===== config.mk =====
export PLATFORM = asap7
export DESIGN_NAME = pl_stage_reg
export DESIGN_NICKNAME = d
export VERILOG_FILES = /design/src/rtl/pl_pkg.sv /design/src/rtl/pl_stage_entry.sv /design/src/rtl/pl_stage_reg.sv
export SDC_FILE = /design/constraint.sdc
export NUM_CORES = 1
export LEC_CHECK = 0
export BUFFER_PORTS_ARGS = -buffer_cell BUFx2_ASAP7_75t_R
export CORE_UTILIZATION = 45
export CORNER = BC
export CTS_CLUSTER_DIAMETER = 25
export CTS_CLUSTER_SIZE = 16
export DETAILED_ROUTE_END_ITERATION = 12
export GPL_TIMING_DRIVEN = 0
export PLACE_DENSITY = 0.74
export SYNTH_ARGS = -nofsm -noshare
export SYNTH_HDL_FRONTEND = slang
export SYNTH_HIERARCHICAL = 1
export SYNTH_MINIMUM_KEEP_SIZE = 0
export SYNTH_SLANG_ARGS = --single-unit

===== constraint.sdc =====
# times in ps, capacitances in fF
create_clock -name CLK -period 220 [get_ports CLK]
set_input_delay 11 -clock CLK [delete_from_list [all_inputs] [get_ports CLK]]
set_output_delay 11 -clock CLK [all_outputs]
set_load 2 [all_outputs]

===== src/rtl/pl_pkg.sv =====
// Shared types and helpers for the generic pipeline-stage register.
// State encoding covers the optional skid build (PL_STAGE_SKID_EN).
package pl_pkg;

    typedef enum logic [1:0] {
        EMPTY = 2'd0,
        FULL  = 2'd1,
        SKID  = 2'd2
    } pl_state_t;

    // Replicated to CTRL_W bits by the users of the control slice.
    localparam logic PL_CTRL_RST_BIT = 1'b0;

    function automatic logic [63:0] PL_CNT_MAX(input int unsigned w);
        return (w >= 64) ? '1 : ((64'd1 << w) - 64'd1);
    endfunction

endpackage


===== src/rtl/pl_stage_entry.sv =====
// One payload entry {ctrl, data}: load writes both slices, clear_ctrl resets
// only the control slice so flushed beats keep their data for debug.
module pl_stage_entry
    import pl_pkg::*;
#(
    parameter int                 CTRL_W   = 16,
    parameter int                 DATA_W   = 96,
    parameter logic [CTRL_W-1:0]  CTRL_RST = {CTRL_W{PL_CTRL_RST_BIT}}
) (
    input  logic              CLK,
    input  logic              nRST,
    input  logic              load,
    input  logic              clear_ctrl,
    input  logic [CTRL_W-1:0] d_ctrl,
    input  logic [DATA_W-1:0] d_data,
    output logic [CTRL_W-1:0] q_ctrl,
    output logic [DATA_W-1:0] q_data
);

    // NOTE: the data slice is reset too, so out_data is a defined 0 after reset
    // rather than X; this is a register, not a RAM, so the reset is cheap.
    always_ff @(posedge CLK or negedge nRST) begin
        if (!nRST) begin
            q_ctrl <= CTRL_RST;
            q_data <= '0;
        end else begin
            if (clear_ctrl)
                q_ctrl <= CTRL_RST;
            else if (load)
                q_ctrl <= d_ctrl;
            if (load)
                q_data <= d_data;
        end
    end

endmodule


===== src/rtl/pl_stage_reg.sv =====
// Elastic valid/ready pipeline-stage register with flushable control slice.
// Define PL_STAGE_SKID_EN for a second (skid) entry and a registered in_ready.
module pl_stage_reg
    import pl_pkg::*;
#(
    parameter int                 DATA_W   = 96,
    parameter int                 CTRL_W   = 16,
    parameter logic [CTRL_W-1:0]  CTRL_RST = {CTRL_W{PL_CTRL_RST_BIT}},
    parameter int                 CNT_W    = 16
) (
    input  logic              CLK,
    input  logic              nRST,
    input  logic              flush,
    input  logic              in_valid,
    output logic              in_ready,
    input  logic [CTRL_W-1:0] in_ctrl,
    input  logic [DATA_W-1:0] in_data,
    output logic              out_valid,
    input  logic              out_ready,
    output logic [CTRL_W-1:0] out_ctrl,
    output logic [DATA_W-1:0] out_data,
    output logic [CNT_W-1:0]  stall_cnt
);

    localparam logic [CNT_W-1:0] CNT_MAX = CNT_W'(PL_CNT_MAX(CNT_W));

    pl_state_t   state, state_nxt;
    logic        accept, emit, main_load;
    logic [CTRL_W-1:0] main_d_ctrl;
    logic [DATA_W-1:0] main_d_data;

    assign accept    = in_valid && in_ready;
    assign out_valid = (state != EMPTY);
    assign emit      = out_valid && out_ready;

`ifdef PL_STAGE_SKID_EN
    logic              skid_load;
    logic [CTRL_W-1:0] skid_ctrl;
    logic [DATA_W-1:0] skid_data;

    // Depends on state only, which cuts the out_ready -> in_ready path.
    assign in_ready    = !flush && (state != SKID);
    assign main_d_ctrl = (state == SKID) ? skid_ctrl : in_ctrl;
    assign main_d_data = (state == SKID) ? skid_data : in_data;

    pl_stage_entry #(.CTRL_W(CTRL_W), .DATA_W(DATA_W), .CTRL_RST(CTRL_RST)) u_skid (
        .CLK        (CLK),
        .nRST       (nRST),
        .load       (skid_load),
        .clear_ctrl (flush),
        .d_ctrl     (in_ctrl),
        .d_data     (in_data),
        .q_ctrl     (skid_ctrl),
        .q_data     (skid_data)
    );
`else
    assign in_ready    = !flush && ((state == EMPTY) || out_ready);
    assign main_d_ctrl = in_ctrl;
    assign main_d_data = in_data;
`endif

    always_ff @(posedge CLK or negedge nRST) begin
        if (!nRST) state <= EMPTY;
        else       state <= state_nxt;
    end

    // NOTE: every output of this block gets a default first so no path can
    // leave one unassigned and infer a latch.
    always_comb begin
        state_nxt = state;
        main_load = 1'b0;
`ifdef PL_STAGE_SKID_EN
        skid_load = 1'b0;
`endif
        if (flush) begin
            state_nxt = EMPTY;
        end else begin
            case (state)
                EMPTY: begin
                    if (accept) begin
                        state_nxt = FULL;
                        main_load = 1'b1;
                    end
                end
                FULL: begin
                    if (emit && accept) begin
                        main_load = 1'b1;
                    end else if (emit) begin
                        state_nxt = EMPTY;
`ifdef PL_STAGE_SKID_EN
                    end else if (accept) begin
                        state_nxt = SKID;
                        skid_load = 1'b1;
`endif
                    end
                end
`ifdef PL_STAGE_SKID_EN
                SKID: begin
                    if (emit) begin
                        state_nxt = FULL;
                        main_load = 1'b1;
                    end
                end
`endif
                default: state_nxt = EMPTY;
            endcase
        end
    end

    pl_stage_entry #(.CTRL_W(CTRL_W), .DATA_W(DATA_W), .CTRL_RST(CTRL_RST)) u_main (
        .CLK        (CLK),
        .nRST       (nRST),
        .load       (main_load),
        .clear_ctrl (flush),
        .d_ctrl     (main_d_ctrl),
        .d_data     (main_d_data),
        .q_ctrl     (out_ctrl),
        .q_data     (out_data)
    );

    // NOTE: state registers use non-blocking assignment so every flop samples
    // the pre-edge values regardless of block ordering.
    always_ff @(posedge CLK or negedge nRST) begin
        if (!nRST)
            stall_cnt <= '0;
        else if (out_valid && !out_ready && (stall_cnt != CNT_MAX))
            stall_cnt <= stall_cnt + 1'b1;
    end

endmodule


== Word level (Yosys, flattened, before mapping) ==
Cells that the tools add are included.

* Add/subtract/negate cells: 1
* Equal/unequal tests: 5
* Mux-type cells: 11
* Reduce and logical (&&, ||, !) cells: 13

{| class="wikitable"
|+ Operators with widths
! kind !! number
|-
| two-way mux 16 bit || 2
|-
| adder 16 x 1 -> 16 bit (second input constant) || 1
|-
| inequality test 16 bit (second input constant) || 1
|-
| inequality test 3 bit (second input constant) || 3
|-
| two-way mux 2 bit || 4
|-
| logical AND 1 bit || 6
|-
| case mux 2 bit (2 select lines) || 1
|-
| nonzero test 2 bit || 2
|-
| two-way mux 1 bit || 3
|-
| AND reduction 3 bit || 1
|-
| == test 2 x 1 -> 1 bit (second input constant) || 1
|-
| zero test 1 bit || 2
|-
| zero test 2 bit || 1
|-
| case mux 1 bit (2 select lines) || 1
|-
| logical OR 1 bit || 1
|}

* Register bits after elaboration: 130
* Input port bits: 117
* Output and inout bits: 130
* Logic and storage cells: 34

== Longest topological paths before layout ==
Gate-level depths: netlist (run 1).

* Depth after elaboration: 10
* Gate-level depth with buffers: 8
* Gate-level depth less buffers: 4

== Modules after synthesis ==
Netlist (run 1), hierarchy kept.

{| class="wikitable"
|+ By module, submodules not included
! module !! times used !! cells an instance !! area an instance (um^2) !! seq. area each (um^2)
|-
| pl_stage_entry || 1 || 492 || 72.331 || 42.457
|-
| pl_stage_reg || 1 || 97 || 13.982 || 6.444
|}

== Worst setup path after synthesis (run 1) ==
Ideal clock, no wire load.

* Path kind: register to register
* Start: register state[0]
* End: register u_main.q_ctrl[10]
* Setup time: 15.4 ps
* Arrival time: 172.7 ps
* Data required time: 204.6 ps
* Setup slack: 31.9 ps
* Stages on the path, launching flop included: 9
* Buffers on the path: 4
* Period minus slack after synthesis: 188.1 ps
* Path through: DFFASRHQNx1 OR2x2 BUFx2 AND3x1 BUFx6f BUFx12f BUFx4f NAND2x1 AOI21x1

* Word-level cells in the longest chain between the ends: 9
* Elaborated cells on any way between the ends: 13
* Those cells by class: eq/ne: 1; mux: 4; reduce/logical: 8

{| class="wikitable"
|+ Ends and longest elaborated chain
! what !! RTL line !! text
|-
| start: declaration || pl_stage_reg.sv:27 || <nowiki>pl_state_t state, state_nxt;</nowiki>
|-
| start signal: assignment || pl_stage_reg.sv:64 || <nowiki>else state <= state_nxt;</nowiki>
|-
| zero test 2 bit || pl_stage_reg.sv:57, pl_stage_reg.sv:78 ||
|-
| logical OR 1 bit || pl_stage_reg.sv:57 || <nowiki>assign in_ready = !flush && ((state == EMPTY) || out_ready);</nowiki>
|-
| logical AND 1 bit || pl_stage_reg.sv:57 ||
|-
| logical AND 1 bit || pl_stage_reg.sv:32 || <nowiki>assign accept = in_valid && in_ready;</nowiki>
|-
| logical AND 1 bit || pl_stage_reg.sv:86 || <nowiki>if (emit && accept) begin</nowiki>
|-
| two-way mux 1 bit || pl_stage_reg.sv:86 ||
|-
| case mux 1 bit (2 select lines) (*) || pl_stage_reg.sv:78 || <nowiki>case (state)</nowiki>
|-
| two-way mux 1 bit (*) || pl_stage_reg.sv:75 || <nowiki>if (flush) begin</nowiki>
|-
| named net main_load || pl_stage_reg.sv:28 || <nowiki>logic accept, emit, main_load;</nowiki>
|-
| nonzero test 2 bit (no line) (*) || - ||
|-
| end signal: assignment || pl_stage_entry.sv:30 || <nowiki>q_ctrl <= d_ctrl;</nowiki>
|-
| end: declaration || pl_stage_entry.sv:16 || <nowiki>output logic [CTRL_W-1:0] q_ctrl,</nowiki>
|}

The timed path passes the listed nets; every way through them passes the cells marked *.
A chain may end at the register's enable or synchronous reset.

== Worst setup path in the final report (run 1) ==
* Start: register state[0]
* End: register u_main.q_ctrl[12]

The elaborated chain is that of the path after synthesis.

==> run_results.csv, run 1 <==
group,metric,value,unit
synth,ys_top_cells_by_area,"DFFASRHQNx1 57%, AO21x1 11%, NOR2x1 10%",
floorplanning,ioPinCount,247,
synth,synth_top_area_share,56.7,%
synth,synth-seq-cells,129,
cells_and_area,num-nets-final,1557,
setup_path,critPathBufInv,4,
drt,drc_errors,0,
setup_path,crit_fanout,10,
clock_tree,clkLatencyLatePin,61,ps
placement,place.gp.congestion,0.565,
sta,finalSetupViolCount,0,
setup_path,critical-path-slowest-cell,"DFFASRHQNx1",
clock_tree,clockBufferDepth,2,
setup_path,crit_type,"flop to flop",
drt,routed_wl,2.95,mm
power,p_total,3.01,mW
synth,seq_area_frac_synth,56.7,%
setup_path,crit_chain,"OR2x2 > AND3x1 > BUFx6f > BUFx12f > BUFx4f > NAND2x1 > BUFx2 > AOI21x1",
global_routing,grt.total_usage,11.1,%
sta,skew,3.68,ps
drt,drtAntennaViolNets,0,
placement,placedInstanceArea,113,µm²
cells_and_area,drive_gt1_share,55.6,%
cells_and_area,n_antenna_cell,0,
synth,yosysMostFrequentCell,"INVx1",
setup_path,required,264,ps
drt,dr_total_vias,9148,
setup_path,r2r_slack,7,ps
floorplanning,start_util,46.4,%
setup_path,path_delay_family,"buffers and inverters",
sta,fmax,4.69,GHz
cells_and_area,final_area,152,µm²
clock_tree,clkTransAtPathRegs,11,ps
setup_path,crit_end,"u_main/q_ctrl[12]",
sta,period_needed,213,ps
setup_path,arrival,258,ps
synth,synthCells,589,
floorplanning,fp.dieH,15.8,µm
cells_and_area,fillCellCount,688,
clock_tree,cts_root_buf,"BUFx4",
setup_path,end_kind,"flop",
cells_and_area,postLayoutCoreUtil,81.9,%
placement,hpwl,1.53,mm
sta,slew_headroom,63.3,%
global_routing,grt_pass1_vias,7174,
power,p_clk_share,34.0,%
clock_tree,h-tree-depth,4,
synth,syn_area_per_cell,0.147,µm²
sta,tightest_slew,117,ps
sta,finalCritPeriodShare,97.0,%
drt,drtIter0Drc,157,
floorplanning,die_w,15.8,µm
global_routing,overflow,0,
job,drv_cap,0,
drt,drtPass1Iterations,4,
synth,synth_area_leader_cell,"DFFASRHQNx1",
floorplanning,fp-row-count,50,
global_routing,grt_first_pass_wirelength,3.55,mm
power,power_frac_seq,33.7,%
synth,synth_common_cells,"131 x INVx1, 129 x DFFASRHQNx1, 104 x AO21x1, 101 x NOR2x1, 20 x OR2x2",
power,switching_share,31.0,%
setup_path,cp.depth,8,
worst_hold_path,hp-class,"primary input to flop",
sta,drv_slew,0,
drt,dr_wl_m4,390,µm
synth,synth.distinct_cells,29,
floorplanning,die_area,251,µm²
run_status,run_status,"completed",
power,power.switching,0.933,mW
power,p_int,2.08,mW
clock_tree,cts_buffers,17,
sta,rsz0062_at_grt,"false",
drt,drt-m2-wl,855,µm
setup_path,worstRegToRegCells,8,
drt,wl_m3,1.54,mm
setup_path,r2r-start,"state[0]",
clock_tree,cts_tree,"done",
clock_tree,cts.sinks,129,
drt,via_per_inst,5.89,
synth,synth_ff_type,"DFFASRHQNx1",
power,vdd_drop_max,8580,µV
synth,yosys_warnings,33,
power,combPwrFrac,32.3,%
synth,synth_async_sr_flop_share,100,%
setup_path,r2r-end,"u_main/q_ctrl[12]",
sta,finalHoldViolations,0,
global_routing,grt_max_degree,59,
synth,synth_area,86.3,µm²
power,p_leak,76.0,nW
setup_path,start_kind,"flop",
floorplanning,coreArea,186,µm²
cells_and_area,syn_to_final_growth,76.5,%
drt,wl_per_cell,1.90,µm
setup_path,worst_path_largest_cell_delay,50,ps
sta,fin_tns_setup,0,ps
power,power.density,19800,nW/µm²
setup_path,crit_path_start,"state[0]",
placement,io_buffer_count,246,
## power by group through the flow
stage	clock (mW)	sequential (mW)	combinational, mW
4_1_cts	1.03	1.01	0.843
5_1_grt	1.06	1.02	1.01
3_5_place_dp	0	1.02	0.728
3_3_place_gp	0	1.02	0.718
6_report	1.02	1.01	0.971
2_1_floorplan	0	1.01	0.462
## cell usage in the layout, fill, tap and decap left out, types with 2 or more instances in the layout
master | netlist | layout
OA21x2 | 4 | 4
OR4x1 | 5 | 5
BUFx3 | 13 | 12
BUFx12f | 6 | 6
AND4x1 | 2 | 2
AO21x1 | 104 | 104
INVx1 | 131 | 131
DFFASRHQNx1 | 129 | 129
TIEHIx1 | 2 | 129
AOI21x1 | 16 | 16
NAND2x1 | 16 | 16
BUFx10 | 0 | 16
OR5x1 | 4 | 4
NOR2x1 | 101 | 101
BUFx6f | 2 | 2
XNOR2x2 | 10 | 10
OR3x1 | 3 | 3
OR4x2 | 2 | 2
BUFx12 | 0 | 6
OR2x2 | 20 | 20
BUFx16f | 0 | 2
BUFx4f | 1 | 4
BUFx2 | 9 | 712
INVx4 | 0 | 3
## per-layer routing
metal / global-route usage, % / vias to the layer above / part of all wire (%)
M1: - / 3352 / -
M2: 23.2 / 4686 / 29
M3: 22.1 / 935 / 52
M4: 5.29 / 175 / 13
M5: 4.28 / 0 / 5.5
M6: 0 / 0 / 0
M7: 0 / - / 0
## sequential cells by signal, summed over array words and instances (netlist names)
register,cells
stall_cnt,16
state,1
u_main/q_ctrl,16
u_main/q_data,96
## per-stage QoR
step                cells  hold slack, ps  worst slack [ps]
CTS                  1316           -38.0              2.82
global route         1552           0.689              1.76
finish               1552            1.66              6.64
detailed placement   1064            21.6              14.0
global placement     1062            24.9              14.7
floorplan             716           -5.90              31.9
## worst register-to-register path, stage delays in order (launching register included)
cell         delay, ps
DFFASRHQNx1         50
OR2x2               30
AND3x1              23
BUFx6f              17
BUFx12f             21
BUFx4f              23
NAND2x1              9
BUFx2               15
AOI21x1              8
## cells by family (layout without fill, tap and decap cells)
| logic type | count (synthesis) | in the layout | synth area share (%) |
|---|---|---|---|
| compound gates | 127 | 127 | 13.7 |
| xor+xnor | 11 | 11 | 2.06 |
| buf+inv | 162 | 898 | 11.0 |
| flops | 129 | 129 | 56.7 |
| other cells | 2 | 129 | 0.101 |
| simple gates | 158 | 158 | 16.5 |
## worst min-delay path by stage
stage | start | endpoint | depth (start not counted)
after floorplan | nRST | stall_cnt[0] | 0
after global placement | in_data[14] | u_main/q_data[14] | 2
after detailed placement | nRST | u_main/q_data[71] | 1
after CTS | in_data[75] | u_main/q_data[75] | 2
after global routing | in_ctrl[14] | u_main/q_ctrl[14] | 6
final | in_ctrl[14] | u_main/q_ctrl[14] | 6
## cell type report
cell class              instances  area, µm²  share of cell area [%]
repair buffers                706       52.0                    34.1
flip-flops and latches        129       48.9                    32.1
multi-input cells             296       27.8                    18.3
inverters                     131       5.73                    3.76
tie cells                     129       5.64                    3.70
clock buffers                  26       5.09                    3.34
plain buffers                  30       3.79                    2.49
well taps                     100       2.92                    1.91
clock inverters                 5      0.437                   0.287
## repair_timing
action | 4_1_cts | 5_1_grt
hold buffers | 221 | 236
endpoints found under the hold margin | 177 | 119
resized for setup | 0 | 3
setup buffers | 0 | 1
endpoints found under the setup margin | 0 | 36
Note: power is estimated with default switching activity, not from simulation.
==> inputs of run 2 (changes only) <==
--- a/config.mk
+++ b/config.mk
@@ -6,6 +6,7 @@
 export NUM_CORES = 1
 export LEC_CHECK = 0
 export BUFFER_PORTS_ARGS = -buffer_cell BUFx2_ASAP7_75t_R
+export CORE_ASPECT_RATIO = 0.5
 export CORE_UTILIZATION = 45
 export CORNER = BC
 export CTS_CLUSTER_DIAMETER = 25
==> run_results.csv, run 2 (synthesized netlist as in run 1, its figures left out) <==
group,metric,value,unit
power,p_leak,74.6,nW
drt,routed_wl,2.87,mm
placement,post-place-ws,15.3,ps
cells_and_area,regMostFlops,"u_main/q_data",
global_routing,grt.total_usage,10.6,%
power,vdd_drop_max,7870,µV
sta,tightest_slew,117,ps
sta,drv_slew,0,
global_routing,grt_first_pass_wirelength,3.45,mm
clock_tree,clkTransAtPathRegs,11,ps
clock_tree,cts_root_buf,"BUFx4",
power,p_total,2.93,mW
placement,place.gp.congestion,0.569,
floorplanning,coreArea,185,µm²
cells_and_area,syn_to_final_growth,74.1,%
cells_and_area,seq_area,48.9,µm²
cells_and_area,drive_gt1_share,55.3,%
cells_and_area,largest_register_ffs,96,
sta,layout_setup_ws,5.16,ps
cells_and_area,mostFrequentLayoutCell,"BUFx2",
power,power.density,19500,nW/µm²
drt,wl_per_cell,1.90,µm
cells_and_area,multi_input_comb_area,27.8,µm²
sta,fmax,4.65,GHz
clock_tree,clkLatencyLatePin,61,ps
drt,dr_total_vias,8963,
placement,io_buffer_count,246,
drt,via_per_inst,5.92,
run_status,run_status,"completed",
sta,finalHoldViolations,0,
drt,drtPass1Iterations,4,
setup_path,crit_fanout,10,
cells_and_area,n_antenna_cell,0,
sta,slew_headroom,63.4,%
setup_path,r2r-start,"state[0]",
clock_tree,h-tree-depth,4,
drt,drtIter0Drc,247,
sta,fin_tns_setup,0,ps
cells_and_area,layout_common_cells,"703 x BUFx2, 131 x INVx1, 129 x DFFASRHQNx1, 129 x TIEHIx1, 104 x AO21x1",
setup_path,r2r_slack,5,ps
clock_tree,cts_buffers,17,
sta,skew,3.49,ps
worst_hold_path,hp-start,"in_ctrl[9]",
clock_tree,clockBufferDepth,2,
cells_and_area,fillCellCount,724,
worst_hold_path,holdPathStages,6,
floorplanning,ioPinCount,247,
placement,placed_cells,1034,
cells_and_area,num-nets-final,1547,
placement,hpwl,1.53,mm
setup_path,worstRegToRegCells,9,
worst_hold_path,hp-class,"primary input to flop",
worst_hold_path,whs_endpoint,"u_main/q_ctrl[9]",
job,drv_cap,0,
floorplanning,die_area,255,µm²
floorplanning,die_w,21.6,µm
cells_and_area,fin_cells,1513,
floorplanning,fp.dieH,11.8,µm
global_routing,grt_max_degree,62,
sta,finalSetupViolCount,0,
setup_path,arrival,262,ps
sta,finalCritPeriodShare,97.7,%
setup_path,crit_type,"flop to flop",
setup_path,end_kind,"flop",
cells_and_area,top_regs,"u_main/q_data (96), stall_cnt (16), u_main/q_ctrl (16)",
clock_tree,cts.sinks,129,
global_routing,overflow,0,
drt,drc_errors,0,
setup_path,required,268,ps
floorplanning,start_util,46.7,%
sta,rsz0062_at_grt,"false",
setup_path,r2r-end,"u_main/q_ctrl[1]",
floorplanning,fp-row-count,35,
drt,drtAntennaViolNets,0,
setup_path,start_kind,"flop",
global_routing,grt_pass1_vias,7491,
sta,period_needed,215,ps
clock_tree,cts-resized-gates,0,
clock_tree,cts_tree,"done",
## run 2: changes by cell type in the layout (fill, tap and decap cells not counted), sizes merged
cell and change:
BUF -11, INV +2
## run 2: worst max-delay path by stage
stage | from | to | slack [ps] | cells after the start
3_5_place_dp | state[0] | u_main/q_data[49] | 15 | 7
4_1_cts | state[0] | u_main/q_data[25] | 4 | 8
6_report | state[0] | u_main/q_ctrl[1] | 5 | 9
2_1_floorplan | state[0] | u_main/q_ctrl[10] | 32 | 8
5_1_grt | state[0] | u_main/q_ctrl[1] | 1 | 9
3_3_place_gp | state[0] | u_main/q_data[74] | 16 | 7
## run 2: report_power, final
group          total, mW  internal [mW]  switching (mW)
Sequential          1.01          0.889           0.125
Combinational      0.956          0.526           0.430
Clock              0.959          0.584           0.375
## run 2: layer usage
| metal | global-route usage, % | wire length, µm | up-vias |
|---|---|---|---|
| M2 | 20.8 | 788 | 4598 |
| M5 | 5.16 | 236 | 2 |
| M1 | - | - | 3332 |
| M4 | 3.33 | 304 | 243 |
| M7 | 0 | 2 | - |
| M3 | 22.6 | 1540 | 786 |
| M6 | 0 | 0 | 2 |
## run 2: timing repair
action,in CTS,in global routing
setup buffers,0,1
setup endpoints to repair,0,17
endpoints found under the hold margin,185,117
hold buffers,214,232
## run 2: critical path, cell delays in order (launching register included)
cell         delay (ps)
DFFASRHQNx1          47
OR2x2                19
BUFx2                22
AND3x1               22
BUFx6f               17
BUFx12f              17
BUFx6f               19
NAND2x1               9
AOI21x1               9
BUFx2                15
## run 2: layout make-up
| cell class | instances | share of cell area, % |
|---|---|---|
| Tie cell | 129 | 3.76 |
| Tap cell | 70 | 1.36 |
| Buffer | 31 | 2.51 |
| Inverter | 131 | 3.81 |
| Timing Repair Buffer | 695 | 34.1 |
| Sequential cell | 129 | 32.5 |
| Multi-Input combinational cell | 296 | 18.5 |
| Clock inverter | 7 | 0.378 |
| Clock buffer | 25 | 3.05 |
## run 2: stage by stage
| stage | utilization [%] | hold slack, ps | instance area [µm²] |
|---|---|---|---|
| 2_1_floorplan | - | -5.90 | 91.9 |
| 3_3_place_gp | 60.5 | 24.8 | 112 |
| 3_5_place_dp | 60.9 | 15.5 | 112 |
| 4_1_cts | 72.1 | -38.3 | 133 |
| 5_1_grt | 81.3 | 0.198 | 150 |
| 6_report | 81.3 | 1.31 | 150 |
==> inputs of run 3 (changes only) <==
--- a/config.mk
+++ b/config.mk
@@ -13,9 +13,8 @@
 export CTS_CLUSTER_SIZE = 16
 export DETAILED_ROUTE_END_ITERATION = 12
 export GPL_TIMING_DRIVEN = 0
+export MAX_ROUTING_LAYER = M5
 export PLACE_DENSITY = 0.74
 export SYNTH_ARGS = -nofsm -noshare
 export SYNTH_HDL_FRONTEND = slang
-export SYNTH_HIERARCHICAL = 1
-export SYNTH_MINIMUM_KEEP_SIZE = 0
 export SYNTH_SLANG_ARGS = --single-unit
==> run_results.csv, run 3 <==
group,metric,value,unit
synth,yosysMostFrequentCell,"INVx1",
drt,drt-m2-wl,804,µm
job,drv_cap,0,
cells_and_area,syn_to_final_growth,70.2,%
drt,wl_m3,1.29,mm
cells_and_area,layout_common_cells,"632 x BUFx2, 132 x INVx1, 129 x DFFASRHQNx1, 129 x TIEHIx1, 112 x AO21x1",
drt,routed_wl,2.50,mm
sta,tightest_slew,129,ps
setup_path,crit_top_cell,"BUFx2",
clock_tree,cts_root_buf,"BUFx4",
cells_and_area,fillCellCount,784,
cells_and_area,largest_register_ffs,96,
placement,placedInstanceArea,109,µm²
floorplanning,ioPinCount,247,
sta,finalSetupViolCount,0,
sta,rsz0062_at_grt,"false",
clock_tree,cts-resized-gates,0,
clock_tree,cts_tree,"done",
cells_and_area,seq_area,48.9,µm²
floorplanning,die_area,245,µm²
synth,synth_area_leader_cell,"DFFASRHQNx1",
clock_tree,cts_buffers,17,
worst_hold_path,hp-class,"primary input to flop",
setup_path,arrival,260,ps
setup_path,worstRegToRegCells,6,
global_routing,grt.total_usage,14.3,%
worst_hold_path,holdPathStages,5,
synth,synth_common_cells,"132 x INVx1, 129 x DFFASRHQNx1, 112 x AO21x1, 98 x AND2x2, 26 x BUFx2",
placement,io_buffer_count,246,
drt,drtAntennaViolNets,0,
setup_path,end_kind,"flop",
sta,drv_slew,0,
drt,drtPass1Iterations,4,
clock_tree,clkLatencyLatePin,61,ps
floorplanning,coreArea,180,µm²
setup_path,worst_path_largest_cell_delay,48,ps
cells_and_area,multi_input_comb_area,25.5,µm²
sta,finalHoldViolations,0,
clock_tree,cts_hold_buf,210,
clock_tree,cts.sinks,129,
sta,period_needed,214,ps
global_routing,grt_first_pass_wirelength,3.46,mm
cells_and_area,mostFrequentLayoutCell,"BUFx2",
drt,dr_wl_m4,210,µm
clock_tree,clockBufferDepth,2,
synth,synth_async_sr_flop_share,100,%
setup_path,crit_type,"flop to flop",
global_routing,grt_pass1_vias,7253,
cells_and_area,drive_gt1_share,59.0,%
sta,skew,3.90,ps
synth,synth_area,82.4,µm²
cells_and_area,n_antenna_cell,0,
drt,drtIter0Drc,182,
synth,syn_area_per_cell,0.146,µm²
global_routing,grt_max_degree,48,
setup_path,critical-path-slowest-cell,"DFFASRHQNx1",
sta,slew_headroom,59.6,%
placement,place.gp.congestion,0.610,
synth,synth_ff_type,"DFFASRHQNx1",
synth,synth.distinct_cells,24,
synth,synth_top_area_share,59.3,%
cells_and_area,final_area,140,µm²
run_status,run_status,"completed",
synth,seq_area_frac_synth,59.3,%
clock_tree,cts_setup_buffers,0,
placement,hpwl,1.50,mm
global_routing,overflow,0,
cells_and_area,num-nets-final,1437,
floorplanning,start_util,45.8,%
synth,synth-seq-cells,129,
setup_path,start_kind,"flop",
power,power.density,20300,nW/µm²
synth,yosys_warnings,1,
setup_path,crit_chain,"OR2x2 > AND3x1 > BUFx2 > BUFx2 > AND2x2 > AO21x1",
drt,via_per_inst,5.81,
floorplanning,fp.dieH,11.6,µm
cells_and_area,regMostFlops,"u_main.q_data",
synth,synthCells,565,
floorplanning,fp-row-count,35,
sta,fin_tns_setup,0,ps
clock_tree,h-tree-depth,4,
sta,fmax,4.68,GHz
power,vdd_drop_max,8560,µV
setup_path,r2r_slack,6,ps
setup_path,required,266,ps
drt,drc_errors,0,
clock_tree,clkTransAtPathRegs,12,ps
power,p_leak,71.2,nW
cells_and_area,top_regs,"u_main.q_data (96), stall_cnt (16), u_main.q_ctrl (16)",
synth,ys_top_cells_by_area,"DFFASRHQNx1 59%, AO21x1 12%, AND2x2 10%",
floorplanning,die_w,21.1,µm
drt,wl_per_cell,1.78,µm
drt,dr_total_vias,8157,
sta,finalCritPeriodShare,97.1,%
setup_path,crit_fanout,10,
[run 3: changes by cell type in the layout (fill, tap and decap cells not counted), moves of 16 or more]
cell     change
AND3x1      +17
AND2x2      +97
NAND2x1     -16
NOR2x1      -96
BUFx2       -71
OR2x2       -18
[run 3: report_power, final]
part | switching [mW] | internal (mW) | total, mW
registers | 0.0878 | 0.897 | 0.985
clock network | 0.391 | 0.601 | 0.992
logic | 0.412 | 0.459 | 0.871
total | 0.891 | 1.96 | 2.85
[run 3: path summary, 6_finish.rpt]
path,from,end
max in group asynchronous,nRST,stall_cnt[2]
worst max register to register,state[0],u_main.q_data[65]
min in group asynchronous,nRST,u_main.q_data[32]
worst min-delay path,out_ready,stall_cnt[3]
worst max-delay path,state[0],u_main.q_data[65]
worst min register to register,stall_cnt[15],stall_cnt[15]
[run 3: final cells by class]
class                           instances  area share, %
Clock inverter                          9          0.582
Inverter                              132           4.12
Tap cell                               70           1.46
Buffer                                 28           1.56
Clock buffer                           23           3.24
Sequential cell                       129           34.9
Tie cell                              129           4.02
Timing Repair Buffer                  608           32.0
Multi-Input combinational cell        275           18.2
[run 3: logic make-up (layout without fill, tap and decap cells)]
| group | after synthesis | in the layout | synth area share, % |
|---|---|---|---|
| compound gates | 122 | 122 | 13.2 |
| simple gates | 144 | 144 | 15.9 |
| flops | 129 | 129 | 59.3 |
| buf+inv | 160 | 800 | 9.66 |
| xor+xnor | 9 | 9 | 1.77 |
| other cells | 1 | 129 | 0.0531 |
[run 3: metrics by stage]
stage	setup slack (ps)	power [mW]	util, %	cells	hold slack [ps]
2_1_floorplan	29.9	1.43	-	693	-5.90
3_3_place_gp	13.7	1.71	60.0	1009	25.8
3_5_place_dp	14.8	1.71	60.3	1011	25.8
4_1_cts	9.88	2.78	71.8	1253	-26.5
5_1_grt	3.18	2.93	77.9	1403	-0.450
6_report	6.39	2.85	77.9	1403	0.347
[run 3: worst max-delay path, delay by kind of cell, from the launching register on]
kind	cells	cell delay [ps]
simple gates	3	75
flops	1	48
compound gates	1	13
buf+inv	2	56
[run 3: routing by layer]
layer	global-route usage, %	vias up	part of all wire [%]
M1	-	3101	-
M2	21.8	4263	32
M3	23.0	593	52
M4	3.39	200	8.4
M5	5.79	0	7.8
M6	-	0	0
M7	-	-	0
